### src/rtl/mod_counter_ctrl_pkg.sv
// Shared definitions for the mod-N counter sequencer: FSM state encoding and
// direction constants.
package mod_counter_ctrl_pkg;

  typedef enum logic [1:0] {
    ST_IDLE = 2'd0,
    ST_RUN  = 2'd1,
    ST_DONE = 2'd2
  } state_e;

  localparam logic DIR_UP   = 1'b1;
  localparam logic DIR_DOWN = 1'b0;

endpackage

### src/rtl/mod_counter_ctrl_updown_mod_core.sv
// Runtime-modulus up/down counter with synchronous load and enable; count is
// registered, wrap_o flags (combinationally) that the enabled step wraps.
module updown_mod_core
  import mod_counter_ctrl_pkg::*;
#(
  parameter int W = 4
) (
  input  logic         clk,
  input  logic         rst,
  input  logic         load_i,
  input  logic [W-1:0] load_val_i,
  input  logic         en_i,
  input  logic         dir_i,
  input  logic [W:0]   mod_i,
  output logic [W-1:0] count_o,
  output logic         wrap_o
);

  logic [W-1:0] count_q, count_d;
  logic [W-1:0] top_w;
  logic         at_edge;

  // mod_i[W] set means N = 2^W, whose last value is all ones.
  assign top_w   = mod_i[W] ? '1 : (mod_i[W-1:0] - W'(1));
  assign at_edge = (dir_i == DIR_UP) ? (count_q == top_w) : (count_q == '0);
  assign wrap_o  = en_i && at_edge;

  always_comb begin
    count_d = count_q;
    if (load_i) begin
      count_d = load_val_i;
    end else if (en_i) begin
      if (dir_i == DIR_UP) count_d = at_edge ? '0 : (count_q + W'(1));
      else                 count_d = at_edge ? top_w : (count_q - W'(1));
    end
  end

  always_ff @(posedge clk or posedge rst) begin
    if (rst) count_q <= '0;
    else     count_q <= count_d;
  end

  assign count_o = count_q;

endmodule

### src/rtl/mod_counter_ctrl.sv
// Command-driven sequencer running a mod-N up/down counter for a programmed step
// count; done pulses S+1 cycles after accept, commands accepted only while idle.
module mod_counter_ctrl
  import mod_counter_ctrl_pkg::*;
#(
  parameter int W  = 4,
  parameter int CW = 8
) (
  input  logic          clk,
  input  logic          reset,
  input  logic          cmd_valid,
  output logic          cmd_ready,
  input  logic          cmd_dir,
  input  logic [W-1:0]  cmd_mod,
  input  logic [W-1:0]  cmd_start,
  input  logic [CW-1:0] cmd_steps,
  input  logic          pause,
  input  logic          abort,
  output logic [W-1:0]  count,
  output logic          busy,
  output logic          done,
  output logic [CW-1:0] wraps
);

  state_e        state_q;
  logic          dir_q;
  logic [W:0]    mod_q;
  logic [CW-1:0] rem_q;
  logic [CW-1:0] wraps_q;
  logic          done_q, busy_q, ready_q;

  logic [W:0]    n_eff;
  logic [W-1:0]  start_eff;
  logic          accept, step_en, core_wrap;

  // Modulus encoding: 0 means 2^W, 1 is promoted to 2.
  always_comb begin
    n_eff = {1'b0, cmd_mod};
    if (cmd_mod == '0)            n_eff = {1'b1, {W{1'b0}}};
    else if (cmd_mod == W'(1))    n_eff = (W+1)'(2);
  end

  assign start_eff = ({1'b0, cmd_start} >= n_eff) ? '0 : cmd_start;
  assign accept    = cmd_valid && ready_q;
  assign step_en   = (state_q == ST_RUN) && !abort && !pause;

  updown_mod_core #(.W(W)) u_core (
    .clk        (clk),
    .rst        (reset),
    .load_i     (accept),
    .load_val_i (start_eff),
    .en_i       (step_en),
    .dir_i      (dir_q),
    .mod_i      (mod_q),
    .count_o    (count),
    .wrap_o     (core_wrap)
  );

  always_ff @(posedge clk or posedge reset) begin
    if (reset) begin
      state_q <= ST_IDLE;
      dir_q   <= DIR_UP;
      mod_q   <= '0;
      rem_q   <= '0;
      wraps_q <= '0;
      done_q  <= 1'b0;
      busy_q  <= 1'b0;
      ready_q <= 1'b1;
    end else begin
      case (state_q)
        ST_IDLE: begin
          done_q <= 1'b0;
          if (accept) begin
            dir_q   <= cmd_dir;
            mod_q   <= n_eff;
            rem_q   <= cmd_steps;
            wraps_q <= '0;
            busy_q  <= 1'b1;
            ready_q <= 1'b0;
            if (cmd_steps != '0) begin
              state_q <= ST_RUN;
            end else begin
              state_q <= ST_DONE;
              done_q  <= 1'b1;
            end
          end
        end
        ST_RUN: begin
          if (abort) begin
            state_q <= ST_IDLE;
            busy_q  <= 1'b0;
            ready_q <= 1'b1;
          end else if (!pause) begin
            rem_q <= rem_q - CW'(1);
            if (core_wrap && (wraps_q != '1)) wraps_q <= wraps_q + CW'(1);
            if (rem_q == CW'(1)) begin
              state_q <= ST_DONE;
              done_q  <= 1'b1;
            end
          end
        end
        ST_DONE: begin
          state_q <= ST_IDLE;
          done_q  <= 1'b0;
          busy_q  <= 1'b0;
          ready_q <= 1'b1;
        end
        default: begin
          state_q <= ST_IDLE;
          done_q  <= 1'b0;
          busy_q  <= 1'b0;
          ready_q <= 1'b1;
        end
      endcase
    end
  end

  assign cmd_ready = ready_q;
  assign busy      = busy_q;
  assign done      = done_q;
  assign wraps     = wraps_q;

endmodule

### config.mk
export PLATFORM = ihp-sg13g2
export DESIGN_NAME = mod_counter_ctrl
export DESIGN_NICKNAME = d
export VERILOG_FILES = /design/src/rtl/mod_counter_ctrl_pkg.sv /design/src/rtl/mod_counter_ctrl_updown_mod_core.sv /design/src/rtl/mod_counter_ctrl.sv
export SDC_FILE = /design/constraint.sdc
export NUM_CORES = 1
export LEC_CHECK = 0
export BUFFER_PORTS_ARGS = -buffer_cell sg13g2_buf_1
export CAP_MARGIN = 10
export CORE_ASPECT_RATIO = 1.25
export CORE_MARGIN = 17
export CORE_UTILIZATION = 40
export CTS_CLUSTER_DIAMETER = 30
export DETAILED_ROUTE_END_ITERATION = 10
export SYNTH_ARGS = -nofsm -noshare
export SYNTH_HDL_FRONTEND = slang
export SYNTH_SLANG_ARGS = --single-unit
### constraint.sdc
create_clock -name clk -period 1.6 [get_ports clk]
set_clock_uncertainty 0.05 [all_clocks]
set_input_delay 0.32 -clock clk [delete_from_list [all_inputs] [get_ports clk]]
set_output_delay 0.32 -clock clk [all_outputs]
set_load 0.005 [all_outputs]
==> results list, run 1 <==
* Number of max-cap violations: 0
- Number of vias per cell after detailed routing: 6.097
* Global-route wire length before repair: 12160 µm
* Post-route DRC: 0
* Worst path top cell family by delay: simple AND/OR/NAND/NOR gates
* Clock Latency Late Sink: 0.22 ns
- Gates resized during post-CTS repair numbered 0.
* Clock Sinks: 31
- Iter 0 DRT Violations: 119
- The number of nets in the synthesized netlist is 277.
- The signal on the critical path passes through or3_2, mux2_1, xnor2_1, nor3_2, o21ai_1, buf_1, or3_2, a21oi_1.
- The sequential cells in the finished layout cover a total of 1522 µm².
* CP endpoint kind: flop
- Headroom to the max-slew limit came out at 0.8850.
- Cell area power density: 622.6 nW/µm²
- The tree is rooted in a sg13g2_buf_4.
* Leading post-synthesis cells by cell area: sg13g2_dfrbpq_1, sg13g2_o21ai_1, sg13g2_a21oi_1, sg13g2_nor2_1, sg13g2_nand2_1
* Final critical-path required period: 1.486 ns
- In this run, CTS created clock tree buffers numbering 9.
* Seq/Total Area, Yosys: 0.4209
- In the global route stage, Metal4 resource usage came out at 0.
- Layer with the highest usage after global routing: Metal2
- Counting flops and latches in the post-synthesis netlist gives 31.
- Required time at the worst-slack endpoint: 1.65 ns
- Largest area contributor in the synthesized netlist: sg13g2_dfrbpq_1
- Layout fillers: 547
- Arrival time at the worst endpoint: 1.53 ns
- Of the available clock period, the critical path in the final layout requires 0.9286.
- After synthesis, the netlist uses 30 different library cells.
- For the pin with the worst max-slew slack, the measured transition is 0.2884 ns.
- Port buffer count: 36
* Final RePlAce weighted congestion: 0.4888
* Worst setup path class: reg -> reg
* Synthesized area: 3609 µm²
- The worst-case IR drop observed on VDD is 6788 µV.
- Antenna Cells: 0
- Summed over all layers, the routed wires come to 7388 µm.
- The final-report max-slew violation count came to 0.
- TritonCTS built the clock tree.
* Status: finished clean
- The number of global-route vias before repair is 1977.
- Leaving out fill and tap cells, the most frequent cells in the layout are sg13g2_buf_1, sg13g2_o21ai_1, sg13g2_dfrbpq_1.
- In the global route stage, Metal3 resource usage came out at 0.09492.
- Summed over all failing endpoints, the final setup total negative slack is 0 ns.
- Prior to clock tree synthesis, the placed netlist has a worst setup slack of 0.1106 ns.
* Top cell type's share of synthesized area: 0.4209
- Startpoint type of the worst setup path: flop
- Estimated wirelength of the detail-placed design: 5988 µm
- In this run the deepest clock path goes through 2 buffers.
- Maximum number of pins on one net before global-route repair: 9
- Across all hold checks on the routed design, the worst slack comes to 0.1945 ns.
- Highest achievable clock rate: 673.1 MHz
* Final Hold Viols: 0
- The initial antenna violation count was 0.
- Setup repair after global routing left no endpoint under its margin.
- For this configuration, the core starts out at a cell density of 0.4186.
- Horizontal die dimension: 119.0 µm
- Height of the die: 140.2 µm
- Total number of H-tree levels: 3
- Ratio of cells with drive above 1 in the final layout: 0.07188
- I/O pins: 37
- Synthesis handed over a netlist of 255 instances.
- Total Routing Usage GR: 0.06614
- Delay of the slowest cell on the worst path: 0.23 ns
- Total number of placement rows: 27
- Compared with the post-synthesis result, the final layout area differs by 14.78%.
* Setup-failing EPs final: 0
* Antenna-violating nets left: 0
* Average detailed-routed wire length per instance: 23.09 µm
- The multi-input combinational cells in the finished layout cover a total of 1909 µm².
* Crit path max-delay cell type: sg13g2_dfrbpq_1
* Number of buffers inserted by post-CTS setup repair: 0
* Reg clk slew, reported paths: 0.04 ns
* Cell repeated most along the worst path: sg13g2_or3_2
- A synthesized cell averages 14.15 µm².
- Count of yosys warnings during synthesis: 1
- Area of the core: 8622 µm²
- Of all nets on the critical path, the largest fanout is 6.
- Tightest Hold Check Type: in -> reg
- Number of well taps: 0
- Vias: 1951
- Summed over all cells, the static leakage comes to 0.2895 µW.
* Leading cell type in the layout, fill and taps excluded: sg13g2_buf_1
* Pins over their fanout limit: 0
- The number of buffers and inverters on the critical path is 1.
- DIE AREA: 16680 µm²
- Global routing finished with a remaining overflow of 0.
- Metal2 GRT Util: 0.1796
* First-pass iteration count of the detailed router: 4
* Number of buffers inserted for hold repair after clock tree synthesis: 0
* Number of nets at the end of the flow: 343
- Worst Slack Setup Final: 0.1142 ns
## cell usage after synthesis
master           count
sg13g2_nor2b_1       3
sg13g2_buf_2         1
sg13g2_xnor2_1       5
sg13g2_nor3_2        2
sg13g2_xor2_1        2
sg13g2_and3_1        1
sg13g2_nor3_1        9
sg13g2_dfrbpq_1     31
sg13g2_a22oi_1      10
sg13g2_and4_2        1
sg13g2_nand2b_1      8
sg13g2_nand3b_1      5
sg13g2_nor2_1       22
sg13g2_a21oi_1      23
sg13g2_buf_4         1
sg13g2_o21ai_1      39
sg13g2_or3_1         3
sg13g2_buf_1         6
sg13g2_and2_1        5
sg13g2_nand3_1      10
sg13g2_a21o_1        4
sg13g2_nor4_1        6
sg13g2_a221oi_1      3
sg13g2_nand4_1       5
sg13g2_nand2_1      19
sg13g2_mux2_1        2
sg13g2_or3_2         6
sg13g2_inv_1        21
sg13g2_or2_2         1
sg13g2_or2_1         1
## worst paths after layout
check                                     start                   end  slack, ns  depth (start not counted)
setup reg to reg           mod_q[1]$_DFFE_PP0P_  wraps[7]$_DFFE_PP0P_       0.11                          8
setup / recovery           mod_q[1]$_DFFE_PP0P_  wraps[7]$_DFFE_PP0P_       0.11                          8
hold / removal                          cmd_dir     dir_q$_DFFE_PP1P_       0.19                          2
max in group asynchronous                 reset     dir_q$_DFFE_PP1P_       0.81                          3
hold reg to reg            rem_q[5]$_DFFE_PP0P_  rem_q[5]$_DFFE_PP0P_       0.26                          2
min in group asynchronous                 reset      done$_DFFE_PP0P_       0.39                          2
## logic make-up (layout without fill, tap and decap cells)
group / count (synthesis) / in the layout / synth area share
AOI/OAI and AO/OA: 79 / 79 / 0.2121
xor gates and xnor gates: 7 / 7 / 0.02816
buffers and inverters: 29 / 94 / 0.05028
DFF: 31 / 31 / 0.4209
muxes: 2 / 2 / 0.01006
and+or+nand+nor: 107 / 107 / 0.2786
## routing by layer
metal | routed length, µm | up-vias
Metal5 | 0 | -
Metal4 | 223 | 0
Metal3 | 3098 | 39
Metal2 | 4066 | 852
Metal1 | - | 1060
## metrics by stage
step / instance area [µm²] / util / power [µW] / std cells
6_report: 4142 / 0.4804 / 2579 / 320
5_1_grt: 4142 / 0.4804 / 2736 / 320
4_1_cts: 4135 / 0.4796 / 2582 / 320
3_5_place_dp: 3999 / 0.4638 / 2191 / 310
3_3_place_gp: 3999 / 0.4638 / 2182 / 310
2_1_floorplan: 3609 / - / 1963 / 255
## area by class of cell
class,instances,share of cell area
inverters,21,0.02760
multi-input cells,195,0.4608
flip-flops and latches,31,0.3675
clock inverters,1,0.001314
repair buffers,63,0.1113
clock buffers,9,0.03154
## state kept, by name (all words and copies together) (netlist names)
signal / count
mod_q: 5
state_q: 2
rem_q: 8
u_core.count_o: 4
wraps: 8
dir_q: 1
cmd_ready: 1
done: 1
busy: 1
## where the power goes
group / total [µW] / switching, µW / internal (µW)
logic: 642 / 340 / 303
clock network: 389 / 182 / 207
registers: 1550 / 184 / 1360
total: 2580 / 706 / 1870
(Power assumes the default switching activity.)
==> inputs of run 2 (changes only) <==
REMOVE_ABC_BUFFERS = 1   (was default)
==> run 2 against run 1 <==
Cell area up 0.35%. Clock-buffer cell count did not move. Power fell by 0.20%. Core utilization is 0.17 points higher. Global-route usage decreased by 0.17 points. Critical path type unchanged.
==> results list, run 2 (synthesis gave the netlist of run 1 again) <==
- The total setup violations reported at the end of the flow was 0 (unchanged).
- Initial Util: 0.4186 (unchanged)
- Area of the core: 8622 µm² (unchanged)
- Number of buffers inserted by post-CTS setup repair: 0 (unchanged)
* Fraction of the cycle the final worst path needs: 0.9472 (was 0.9286)
- Final WL: 7464 µm (was 7388 µm)
- Cell area power density: 619.1 nW/µm² (was 622.6 nW/µm²)
* Global route overflow: 0 (unchanged)
* Final Hold Viols: 0 (unchanged)
- CTS Root Buffer Type: sg13g2_buf_4 (unchanged)
- The number of H-tree levels came to 3 (unchanged).
* Arrival time at the worst endpoint: 1.56 ns (was 1.53 ns)
* Maximum number of pins on one net before global-route repair: 9 (unchanged)
- Status: finished clean (unchanged)
* Ratio of cells with drive above 1 in the final layout: 0.07477 (was 0.07188)
* Transition time at the pin with the least slew margin: 0.3301 ns (was 0.2884 ns)
- The die extent in x is 119.0 µm (unchanged).
* Via count of the first global-routing pass: 1977 (unchanged)
* Reg clk slew, reported paths: 0.04 ns (about the same)
* Total Routing Usage GR: 0.06442 (was 0.06614)
- The HPWL after detailed placement came to 5973 µm (was 5988 µm).
* Final RePlAce weighted congestion: 0.4827 (was 0.4888)
- The antenna cell count came to 0 (unchanged).
* Clock Sinks: 31 (unchanged)
- The setup slack after layout came to 0.08445 ns (was 0.1142 ns).
* Pins over their fanout limit: 0 (unchanged)
- The standard-cell row count is 27 (unchanged).
- The worst-case vdd ir drop is 6013 µV (was 6788 µV).
* I/O pins: 37 (unchanged)
- Iter 0 DRT Violations: 124 (was 119)
* Height of the die: 140.2 µm (unchanged)
- Antenna-violating nets left: 0 (unchanged)
* Post-route DRC: 0 (unchanged)
- Leading cell type in the layout, fill and taps excluded: sg13g2_buf_1 (unchanged)
* Tightest Hold Check Type: in -> reg (unchanged)
* Number of max-cap violations: 0 (unchanged)
* Number of vias per cell after detailed routing: 6.252 (was 6.097)
- The final layout net count is 344 (was 343).
- The multi-input gate area in the final layout came to 1909 µm² (unchanged).
- Commonest cells after routing, fill and taps aside: sg13g2_buf_1, sg13g2_o21ai_1, sg13g2_dfrbpq_1 (unchanged).
- CP endpoint kind: flop (unchanged)
- Placement Cell Area: 4017 µm² (was 3999 µm²)
- The filler cell count came to 556 (was 547).
- Clock Latency Late Sink: 0.23 ns (was 0.22 ns)
- The share of the core filled with cells in the final layout came to 0.4821 (was 0.4804).
- The relative slew slack is 0.8683 (was 0.8850).
* Pre-CTS setup slack: 0.07756 ns (was 0.1106 ns)
- The routed wire length on Metal4 was 358 µm (was 223 µm).
- Maximum clock path buffer count: 2 (unchanged)
- Number of buffers added by the clock tree synthesis step: 9 (unchanged)
- The first-pass GRT wire length is 12070 µm (was 12160 µm).
- The design area came to 4157 µm² (was 4142 µm²).
* Worst setup path class: reg -> reg (unchanged)
* Number of buffers inserted for hold repair after clock tree synthesis: 0 (unchanged)
- Min-Delay Startpoint: cmd_dir (unchanged)
- Max-slew violation total from the final report: 0 (unchanged)
- The type of element launching the critical path is a flop (unchanged).
- The required time of the critical path came to 1.64 ns (was 1.65 ns).
- The shortest clock period the worst path allows after layout is 1.516 ns (was 1.486 ns).
* Average detailed-routed wire length per instance: 23.25 µm (was 23.09 µm)
* Unrepaired setup endpoints after global routing: no (unchanged)
- Sequential cell area in the final layout: 1522 µm² (unchanged)
- Worst setup path startpoint: mod_q[0]$_DFFE_PP0P_ (was mod_q[1]$_DFFE_PP0P_)
- Routed length on Metal2: 3954 µm (was 4066 µm)
- Static Leak: 0.2874 µW (was 0.2895 µW)
- The signed area change from the synthesized netlist to the final layout was 15.18% (was 14.78%).
- Metal3 layer wire length in the routed design: 3098 µm (unchanged)
- First-pass iteration count of the detailed router: 4 (unchanged)
- Number of well taps: 0 (unchanged)
* CTS tree: built (unchanged)
- Critical R2R Launch: mod_q[0]$_DFFE_PP0P_ (was mod_q[1]$_DFFE_PP0P_)
* Highest achievable clock rate: 659.8 MHz (was 673.1 MHz)
- Antenna violations before repair: 0 (unchanged)
- The total number of vias came to 2007 (was 1951).
- The count of port buffers added during placement came to 36 (unchanged).
- Largest fanout of any net on the critical path: 8 (was 6)
* DIE AREA: 16680 µm² (unchanged)
==> run 2: worst paths after layout <==
kind | endpoint | slack [ns] | depth (start not counted)
min reg2reg | rem_q[5]$_DFFE_PP0P_ | 0.26 | 2
max | wraps[1]$_DFFE_PP0P_ | 0.08 | 8
max reg2reg | wraps[1]$_DFFE_PP0P_ | 0.08 | 8
max in group asynchronous | busy$_DFFE_PP0P_ | 0.79 | 4
min in group asynchronous | wraps[7]$_DFFE_PP0P_ | 0.35 | 2
min | dir_q$_DFFE_PP1P_ | 0.19 | 2
==> run 2: timing repair <==
action | in CTS | in global routing
hold endpoints to repair | 0 | 0
resized for setup | 0 | 2
setup endpoints to repair | 0 | 2
==> run 2: area by class of cell <==
class,instances,share of cell area
clock inverters,1,0.001309
repair buffers,64,0.1144
flip-flops and latches,31,0.3662
inverters,21,0.02750
multi-input cells,195,0.4592
clock buffers,9,0.03143
==> run 2: worst max-delay path: stages (launching register included) <==
cell and delay (ns):
sg13g2_dfrbpq_1 0.21, sg13g2_or3_2 0.21, sg13g2_mux2_1 0.14, sg13g2_xnor2_1 0.12, sg13g2_nor3_2 0.12, sg13g2_o21ai_1 0.15, sg13g2_buf_2 0.15, sg13g2_or3_2 0.17
sg13g2_a21oi_1 0.08
==> run 2: power by group <==
group,switching (µW),internal [µW]
Combinational,339,302
Clock,189,207
Sequential,173,1360
Total,701,1870
==> run 2: layer usage <==
metal	share of wire	up-vias	track usage
Metal1	-	1066	-
Metal2	0.53	876	0.1706
Metal3	0.42	63	0.09578
Metal4	0.048	2	0
Metal5	0.0071	-	0
==> run 2: per-stage QoR <==
| stage | hold slack (ns) | total power (µW) | setup TNS [ns] | std cells |
|---|---|---|---|---|
| floorplan | 0.2212 | 1955 | -0.008379 | 247 |
| global placement | 0.2486 | 2167 | 0 | 311 |
| detailed placement | 0.2492 | 2181 | 0 | 311 |
| CTS | 0.1849 | 2580 | 0 | 321 |
| global route | 0.1943 | 2728 | 0 | 321 |
| finish | 0.1905 | 2574 | 0 | 321 |
==> inputs of run 3 (changes only) <==
--- a/config.mk
+++ b/config.mk
@@ -10,7 +10,8 @@
 export CORE_ASPECT_RATIO = 1.25
 export CORE_MARGIN = 17
-export CORE_UTILIZATION = 40
+export CORE_UTILIZATION = 45
 export CTS_CLUSTER_DIAMETER = 30
 export DETAILED_ROUTE_END_ITERATION = 10
+export PLACE_DENSITY = 0.67
 export REMOVE_ABC_BUFFERS = 1
 export SYNTH_ARGS = -nofsm -noshare
==> constraint.sdc (replaced) <==
create_clock -name clk -period 1.6 [get_ports clk]
set_clock_uncertainty 0.05 [all_clocks]
set_input_delay 0.32 -clock clk [delete_from_list [all_inputs] [get_ports clk]]
set_output_delay 0.32 -clock clk [all_outputs]
set_load 0.02 [all_outputs]
==> run 3 against run 2 <==
Clock-buffer cell count stayed put. Register-to-register slack better by 0.04 ns. Critical path depth is 1 higher. First-iteration DRC count is 0.81% lower. Sequential power hardly changed. Core utilization is 7.0 points higher. Clock power is 2% higher. Cell area stayed put. Via count is 2.7% higher. Hold slack better by 0.0014 ns. Die area is 8.2% lower. Sequential share of layout area stayed put. Largest cell class unchanged.
==> results list, run 3 (synthesis gave the netlist of run 1 again) <==
- First-pass iteration count of the detailed router: 4 (unchanged)
- Unrepaired setup endpoints after global routing: no (unchanged)
- Arrival time at the worst endpoint: 1.53 ns (was 1.56 ns)
- Via count of the first global-routing pass: 2018 (was 1977)
* CTS tree: built (unchanged)
- Sum Neg Setup Slack: 0 ns (unchanged)
- Total Routing Usage GR: 0.07239 (was 0.06442)
* Terminus of the critical flop-to-flop path: wraps[1]$_DFFE_PP0P_ (unchanged)
- Worst setup path class: reg -> reg (unchanged)
- Layout area overhead: 15.18% (unchanged)
- CP endpoint: wraps[1]$_DFFE_PP0P_ (unchanged)
* Number of buffers inserted for hold repair after clock tree synthesis: 0 (unchanged)
- Ratio of cells with drive above 1 in the final layout: 0.07143 (was 0.07477)
* CTS Root Buffer Type: sg13g2_buf_4 (unchanged)
* Worst setup path startpoint: mod_q[1]$_DFFE_PP0P_ (was mod_q[0]$_DFFE_PP0P_)
* Number of cells traversed by the worst register-to-register path: 9 (was 8)
* Startpoint type of the worst setup path: flop (unchanged)
- The clock sink count came to 31 (unchanged).
* Status: finished clean (unchanged)
* Clock Latency Late Sink: 0.22 ns (was 0.23 ns)
- Reg clk slew, reported paths: 0.04 ns (about the same)
* R2R Setup Slk: 0.12 ns (was 0.08 ns)
- Pins over their fanout limit: 0 (unchanged)
- Final WL: 7560 µm (was 7464 µm)
* Horizontal die dimension: 114.1 µm (was 119.0 µm)
- The required time of the critical path is 1.65 ns (was 1.64 ns).
- Number of vias per cell after detailed routing: 6.401 (was 6.252)
- CP endpoint kind: flop (unchanged)
- The multi-input gate area in the final layout is 1909 µm² (unchanged).
* Number of nets at the end of the flow: 345 (was 344)
- The first-pass GRT wire length came to 12190 µm (was 12070 µm).
- The portion of the clock cycle consumed by the worst path in the final layout is 0.9252 (was 0.9472).
- Pre-CTS setup slack: 0.06580 ns (was 0.07756 ns)
- Number of max-cap violations: 0 (unchanged)
- The initial antenna violation count came to 0 (unchanged).
* Placement Cell Area: 3999 µm² (was 4017 µm²)
* Number of well taps: 0 (unchanged)
- Final Hold Viols: 0 (unchanged)
- The overflow left after global routing came to 0 (unchanged).
* Post-route DRC: 0 (unchanged)
- Height of the die: 134.1 µm (was 140.2 µm)
* Total number of placement rows: 25 (was 27)
- Number of buffers added by the clock tree synthesis step: 9 (unchanged)
- Layout fillers: 446 (was 556)
- The power density over the cells was 629.6 nW/µm² (was 619.1 nW/µm²).
- I/O pins: 37 (unchanged)
* Worst hold-check slack: 0.1919 ns (was 0.1905 ns)
- Estimated wirelength of the detail-placed design: 5856 µm (was 5973 µm)
- Final core area utilization: 0.5520 (was 0.4821)
* Final RePlAce weighted congestion: 0.4730 (was 0.4827)
* Commonest cells after routing, fill and taps aside: sg13g2_buf_1, sg13g2_o21ai_1, sg13g2_dfrbpq_1 (unchanged)
- The largest net degree at the start of global routing was 9 (unchanged).
- The leading cell type in the layout, fill and taps excluded was sg13g2_buf_1 (unchanged).
- Slew margin rel.: 0.8584 (was 0.8683)
- The worst-case vdd ir drop was 4598 µV (was 6013 µV).
- The launching point of the worst reg2reg path is mod_q[1]$_DFFE_PP0P_ (was mod_q[0]$_DFFE_PP0P_).
- Port buffer count: 36 (unchanged)
- Antenna-violating nets left: 0 (unchanged)
- The maximum frequency from static timing analysis is 675.5 MHz (was 659.8 MHz).
* Sequential cell area in the final layout: 1522 µm² (unchanged)
- The setup slack after layout was 0.1197 ns (was 0.08445 ns).
* Area of all placed cells without fillers: 4157 µm² (unchanged)
- Setup-failing EPs final: 0 (unchanged)
- Maximum clock path buffer count: 2 (unchanged)
- Average detailed-routed wire length per instance: 23.48 µm (was 23.25 µm)
- Antenna Cells: 0 (unchanged)
- Total number of H-tree levels: 3 (unchanged)
- DIE AREA: 15300 µm² (was 16680 µm²)
- The total number of vias came to 2061 (was 2007).
* Final critical-path required period: 1.480 ns (was 1.516 ns)
- Area of the core: 7530 µm² (was 8622 µm²)
- Initial Util: 0.4793 (was 0.4186)
- Transition time at the pin with the least slew margin: 0.3550 ns (was 0.3301 ns)
* Static Leak: 0.2256 µW (was 0.2874 µW)
- The final-report max-slew violation count is 0 (unchanged).
- The class of the tightest hold or removal check is in -> reg (unchanged).
* Iter 0 DRT Violations: 123 (was 124)
- The highest fanout seen on the critical path was 8 (unchanged).
==> run 3: cell types whose count changed in the layout (fill, tap and decap cells not counted) <==
| cell | before | now |
|---|---|---|
| sg13g2_inv_1 | 22 | 21 |
| sg13g2_buf_2 | 2 | 1 |
| sg13g2_buf_4 | 10 | 9 |
| sg13g2_inv_2 | 0 | 1 |
| sg13g2_buf_1 | 61 | 64 |
==> run 3: layout make-up <==
| class | count | share of cell area |
|---|---|---|
| clock buffer | 9 | 0.03143 |
| clock inverter | 1 | 0.001309 |
| inverter | 21 | 0.02794 |
| multi-input combinational | 195 | 0.4592 |
| sequential | 31 | 0.3662 |
| timing repair buffer | 65 | 0.1139 |
==> run 3: how the worst min path moves through the flow <==
stage | cells past startpoint | end | from
finish | 2 | dir_q$_DFFE_PP1P_ | cmd_dir
global route | 2 | dir_q$_DFFE_PP1P_ | cmd_dir
CTS | 2 | dir_q$_DFFE_PP1P_ | cmd_dir
detailed placement | 2 | rem_q[7]$_DFFE_PP0P_ | rem_q[7]$_DFFE_PP0P_
global placement | 2 | rem_q[7]$_DFFE_PP0P_ | rem_q[7]$_DFFE_PP0P_
floorplan | 2 | rem_q[7]$_DFFE_PP0P_ | rem_q[7]$_DFFE_PP0P_
==> run 3: routing by layer <==
metal / part of all wire / routed length [µm] / GRT usage / vias to the layer above
Metal5: 0 / 0 / 0 / -
Metal4: 0.034 / 259 / 0 / 0
Metal3: 0.42 / 3191 / 0.1080 / 62
Metal2: 0.54 / 4109 / 0.1902 / 934
Metal1: - / - / - / 1065
==> run 3: timing repair <==
item | CTS | global route
resized for setup | 0 | 4
setup buffers | 0 | 2
setup endpoints to repair | 0 | 6
==> run 3: stage by stage <==
step                std cells  total power (µW)
floorplan                 247              1989
global placement          310              2196
finish                    322              2617
CTS                       320              2610
detailed placement        310              2209
global route              322              2766
==> run 3: where the power goes <==
part,internal [µW],switching [µW]
combinational,302,377
sequential,1360,173
clock,207,195
total,1870,745
==> run 3: worst max-delay path: stages (launching register included) <==
cell and delay [ns]:
sg13g2_dfrbpq_2 0.21, sg13g2_or3_2 0.20, sg13g2_mux2_1 0.14, sg13g2_xnor2_1 0.12, sg13g2_nor3_2 0.13, sg13g2_o21ai_1 0.12
sg13g2_buf_2 0.13, sg13g2_buf_1 0.10, sg13g2_o21ai_1 0.09, sg13g2_a21oi_1 0.07
